===== config.mk =====
export PLATFORM = ihp-sg13g2
export DESIGN_NAME = level_peak_hold
export DESIGN_NICKNAME = d
export VERILOG_FILES = /design/src/rtl/level_peak_hold_pkg.sv /design/src/rtl/level_peak_hold_level_decay.sv /design/src/rtl/level_peak_hold.sv
export SDC_FILE = /design/constraint.sdc
export NUM_CORES = 1
export LEC_CHECK = 0
export ABC_AREA = 1
export ABC_CLOCK_PERIOD_IN_PS = 2950
export BUFFER_PORTS_ARGS = -buffer_cell sg13g2_buf_2
export CAP_MARGIN = 15
export CORE_MARGIN = 20
export CORE_UTILIZATION = 30
export CTS_BUF_LIST = sg13g2_buf_16
export DETAILED_ROUTE_END_ITERATION = 10
export SLEW_MARGIN = 20
export SYNTH_ARGS = -nofsm -noshare
export SYNTH_HDL_FRONTEND = slang
export SYNTH_SLANG_ARGS = --single-unit

===== constraint.sdc =====
create_clock -name clk -period 2.95 [get_ports clk]
set_input_delay 0 -clock clk [delete_from_list [all_inputs] [get_ports clk]]
set_output_delay 0 -clock clk [all_outputs]
set_load 0.02 [all_outputs]

===== src/rtl/level_peak_hold_pkg.sv =====
// Shared meter definitions for the level/peak metering chain.
// Holds the default sample width and the hold counter width.
package level_peak_hold_pkg;

  localparam int METER_WIDTH = 16;
  localparam int HOLD_CNT_W  = 8;

  typedef logic [HOLD_CNT_W-1:0] hold_cnt_t;

endpackage


===== src/rtl/level_peak_hold_level_decay.sv =====
// Combinational level ballistics: instant attack, exponential release.
// Release step is level >> decay_shift, never smaller than 1.
module level_peak_hold_level_decay #(
  parameter int width   = 16,
  parameter int shift_w = $clog2(width)
) (
  input  logic [width-1:0]   level,
  input  logic [width-1:0]   v,
  input  logic [shift_w-1:0] decay_shift,
  output logic [width-1:0]   level_n
);

  logic [width-1:0] dec_s;
  logic [width-1:0] sub_s;

  // Release step and next level; the subtraction cannot underflow when v < level.
  always_comb begin
    dec_s   = level >> decay_shift;
    sub_s   = '0;
    level_n = level;
    if (dec_s == '0) begin
      dec_s = {{(width-1){1'b0}}, 1'b1};
    end else begin
      dec_s = dec_s;
    end
    sub_s = level - dec_s;
    if (v >= level) begin
      level_n = v;
    end else if (v > sub_s) begin
      level_n = v;
    end else begin
      level_n = sub_s;
    end
  end

endmodule


===== src/rtl/level_peak_hold.sv =====
// Level and peak-hold meter with a one-deep valid/ready output register.
// Peak holds for hold_count below-peak inputs, then falls back to the level.
module level_peak_hold
  import level_peak_hold_pkg::*;
#(
  parameter int width       = METER_WIDTH,
  parameter int hold_count  = 8,
  parameter int decay_shift = 2
) (
  input  logic             clk,
  input  logic             reset,
  input  logic             i_valid,
  output logic             i_ready,
  input  logic [width-1:0] i_value,
  input  logic             i_clear,
  output logic             o_valid,
  input  logic             o_ready,
  output logic [width-1:0] o_level,
  output logic [width-1:0] o_peak
);

  localparam int SHIFT_W = $clog2(width);

  logic [width-1:0] level_r;
  logic [width-1:0] peak_r;
  hold_cnt_t        hold_cnt_r;

  logic [width-1:0] level_n_s;
  logic [width-1:0] peak_n_s;
  hold_cnt_t        hold_n_s;
  logic             accept_s;

  level_peak_hold_level_decay #(
    .width  (width),
    .shift_w(SHIFT_W)
  ) u_level_decay (
    .level      (level_r),
    .v          (i_value),
    .decay_shift(SHIFT_W'(decay_shift)),
    .level_n    (level_n_s)
  );

  assign i_ready  = (!o_valid || o_ready) && !i_clear;
  assign accept_s = i_valid && i_ready;

  // Peak/hold next state; an expired hold lets peak drop onto the new level.
  always_comb begin
    peak_n_s = peak_r;
    hold_n_s = hold_cnt_r;
    if (i_value >= peak_r) begin
      peak_n_s = i_value;
      hold_n_s = hold_cnt_t'(hold_count);
    end else if (hold_cnt_r != '0) begin
      peak_n_s = peak_r;
      hold_n_s = hold_cnt_r - hold_cnt_t'(1);
    end else begin
      peak_n_s = level_n_s;
      hold_n_s = hold_cnt_r;
    end
  end

  // Meter state and output register; clear beats accept and drops any pending output.
  always_ff @(posedge clk or negedge reset) begin
    if (!reset) begin
      level_r    <= '0;
      peak_r     <= '0;
      hold_cnt_r <= '0;
      o_level    <= '0;
      o_peak     <= '0;
      o_valid    <= 1'b0;
    end else if (i_clear) begin
      level_r    <= '0;
      peak_r     <= '0;
      hold_cnt_r <= '0;
      o_level    <= '0;
      o_peak     <= '0;
      o_valid    <= 1'b0;
    end else if (accept_s) begin
      level_r    <= level_n_s;
      peak_r     <= peak_n_s;
      hold_cnt_r <= hold_n_s;
      o_level    <= level_n_s;
      o_peak     <= peak_n_s;
      o_valid    <= 1'b1;
    end else if (o_valid && o_ready) begin
      o_valid    <= 1'b0;
    end else begin
      o_valid    <= o_valid;
    end
  end

endmodule


==> metrics.md <==
| Metric | Value |
|---|---|
| Status | `complete, no violations` |
| Share of cells above drive strength 1 | `17.4%` |
| Syn Area/Cell | `11.4 um^2` |
| Gate Count Post-Synth | `581` |
| Total wire length | `16.4 mm` |
| P_leak | `880 nW` |
| Total Routing Usage GR | `6.20%` |
| Vias | `3931` |
| CORE AREA | `0.0213 mm^2` |
| Worst skew pair latency | `0.17 ns` |
| Die extent in y | `189 um` |
| Critical Path Slowest Stage Cell | `dfrbpq_1` |
| Worst hold path class | `in -> async` |
| Count of final hold-check violations | `0` |
| Sequential-to-total area share from yosys stat | `30.2%` |
| Pin count of the biggest net entering global routing | `9` |
| # fillers | `1462` |
| CP bufs+invs | `1` |
| Tap cell count | `0` |
| Max Slew Vio Count | `0` |
| Cell Area, Synth | `0.00665 mm^2` |
| Port Buffers | `54` |
| DIE AREA | `0.0357 mm^2` |
| Logic gate share of total power | `46.4%` |
| Metal4 routed WL | `855 um` |
| VDD IR max | `15.9 mV` |
| #FFs+latches synth | `41` |
| Crit-path max cell delay | `0.26 ns` |
| Initial Util | `31.2%` |
| Ports | `55` |
| TNS Setup | `0 ns` |
| Post-Layout Cell Count | `668` |
| P&R area growth vs syn | `14.7%` |
| Metal3 WL post-DR | `7.34 mm` |
| Die Width | `189 um` |
| Arrival time worst endpoint | `2.64 ns` |
| Root buf cell | `buf_16` |
| Setup violations, final | `0` |
| Most common cell after layout, fill and taps aside | `nand2_1` |
| RSZ-0062 raised after global routing | `no` |
| DRC viols | `0` |
| # nets final | `684` |
| Placed cell count | `649` |
| # resized after CTS | `0` |
| FP Rows | `38` |
| Worst Tran Pin Value | `0.246 ns` |
| CP Launch Type | `register` |
| Clk sinks | `41` |
| RePlAce Congestion | `0.477` |
| WL Metal2 | `8.15 mm` |
| Synthesized Nets | `602` |
| Cell-internal power | `1.81 mW` |
| CTS tree | `built` |
| Highest Clock Rate | `383 MHz` |
| CP required | `2.98 ns` |
| Worst clock skew | `0.00412 ns` |
| Clock network power share | `22.1%` |
| GRT overflow | `0` |
| CP top delay family | `simple AND/OR/NAND/NOR gates` |
| Tcrit/Tclk final | `88.6%` |
| Clk buf depth | `2` |
| Crit path time final | `2.61 ns` |
| Slew margin rel. | `90.2%` |
| Sw frac | `38.7%` |
| Reg power frac | `31.5%` |
| Max-fanout violation count | `0` |
| Kind of critical path | `reg -> reg` |
| Reg clk slew, reported paths | `0.02 ns` |
| Cts bufs inserted | `9` |
| First-pass GRT wire length | `25.5 mm` |
| Initial DRC count | `131` |
| DP HPWL | `13.3 mm` |
| Top sig layer | `Metal5` |
| Via density per instance | `5.88` |
| Synth cell types | `28` |
| # diodes | `0` |
| Most frequent cells in the layout | `nand2_1, inv_1, nor2_1` |
| CP dominant cell by count | `nand2_2` |
| Vias in the first global route | `3974` |
| Crit-path max FO | `8` |
| Drt first pass iters | `4` |
| Maximum Capacitance Violations | `0` |
| CP Capture Type | `register` |
| P_sw | `1.14 mW` |
| Reg area | `0.00201 mm^2` |
| Hold_ws | `0.0692 ns` |
| Yosys warnings | `1` |
| Pwr dens | `388 mW/mm^2` |
| Post-route ant nets | `0` |
| H-Tree Depth | `3` |
| Initial antenna violation count | `0` |
| Footprint of the multi-input gates | `0.00398 mm^2` |
| DR WL/cell | `24.6 um` |
cell usage after synthesis:
master / count / area, um^2
nand2_1: 150 / 1090
inv_1: 72 / 392
nor2_1: 57 / 414
nand3_1: 48 / 435
dfrbpq_1: 41 / 2010
nand2_2: 37 / 403
a21oi_1: 35 / 318
o21ai_1: 34 / 308
a22oi_1: 19 / 206
xnor2_1: 15 / 218
buf_1: 10 / 72.6
nor2_2: 8 / 87.1
xor2_1: 8 / 116
buf_8: 7 / 165
nand2b_1: 7 / 63.5
nor2b_1: 6 / 54.4
nor3_1: 5 / 45.4
nand4_1: 4 / 43.5
a21o_1: 3 / 38.1
a221oi_1: 3 / 43.5
a21oi_2: 2 / 29.0
and2_1: 2 / 18.1
buf_2: 2 / 18.1
inv_2: 2 / 14.5
nand2b_2: 1 / 14.5
nor2b_2: 1 / 12.7
nor4_1: 1 / 10.9
or2_1: 1 / 9.07
worst register-to-register path: cells and delay by family (launching register included):
| kind | cells | stage delay (ns) |
|---|---|---|
| simple gates | 29 | 1.79 |
| flops | 1 | 0.26 |
| buf+inv | 1 | 0.16 |
| compound gates | 2 | 0.15 |
| xor+xnor | 1 | 0.12 |
final cells by class:
type,count,area share [%]
inverters,74,5.33
repair buffers,90,10.3
flip-flops and latches,41,26.4
multi-input cells,447,52.2
clock buffers,9,5.36
clock inverters,7,0.500
cell families (layout without fill, tap and decap cells):
kind of cell / Yosys count / after routing / share of synthesized area, %
and+or+nand+nor: 328 / 328 / 40.6
AOI/OAI and AO/OA: 96 / 96 / 14.2
DFF: 41 / 41 / 30.2
buffers and inverters: 93 / 180 / 9.96
xor gates and xnor gates: 23 / 23 / 5.02
through the flow:
step | power (mW) | setup slack, ns | util, % | area, um^2
after floorplan | 1.97 | 0.616 | - | 6650
after global placement | 2.29 | 0.328 | 33.5 | 7130
after detailed placement | 2.29 | 0.257 | 33.5 | 7130
after CTS | 2.95 | 0.253 | 35.7 | 7610
after global routing | 3.15 | 0.0327 | 35.8 | 7620
final | 2.96 | 0.337 | 35.8 | 7620
power by group through the flow:
stage | Clock (mW) | Combinational, mW | Sequential [mW]
4_1_cts | 0.662 | 1.36 | 0.932
5_1_grt | 0.686 | 1.53 | 0.939
6_report | 0.653 | 1.37 | 0.931
3_3_place_gp | 0 | 1.35 | 0.937
3_5_place_dp | 0 | 1.35 | 0.937
2_1_floorplan | 0 | 1.00 | 0.972
routing by layer:
| metal | up-vias | track usage, % |
|---|---|---|
| Metal1 | 2055 | - |
| Metal2 | 1757 | 14.8 |
| Metal3 | 113 | 10.3 |
| Metal4 | 6 | 0.224 |
| Metal5 | - | 0 |
flip-flops by register name, summed over array words and instances (netlist names):
name and count:
hold_cnt_r 8, peak_r 16, o_valid 1, level_r 16
what timing repair did:
item	CTS	global route
endpoints found under the hold margin	1	0
hold buffers	2	0
setup endpoints to repair	0	13
setup buffers	0	1
final timing paths:
path,start,endpoint,slack [ns],depth (start not counted)
max,level_r[10],level_r[14],0.34,33
min,reset,peak_r[12],0.07,1
max reg2reg,level_r[10],level_r[14],0.34,33
min reg2reg,hold_cnt_r[7],hold_cnt_r[7],0.27,1
max in group asynchronous,reset,level_r[4],2.15,4
min in group clk,i_value[1],level_r[1],0.11,4
Note: power is estimated with default switching activity, not from simulation.
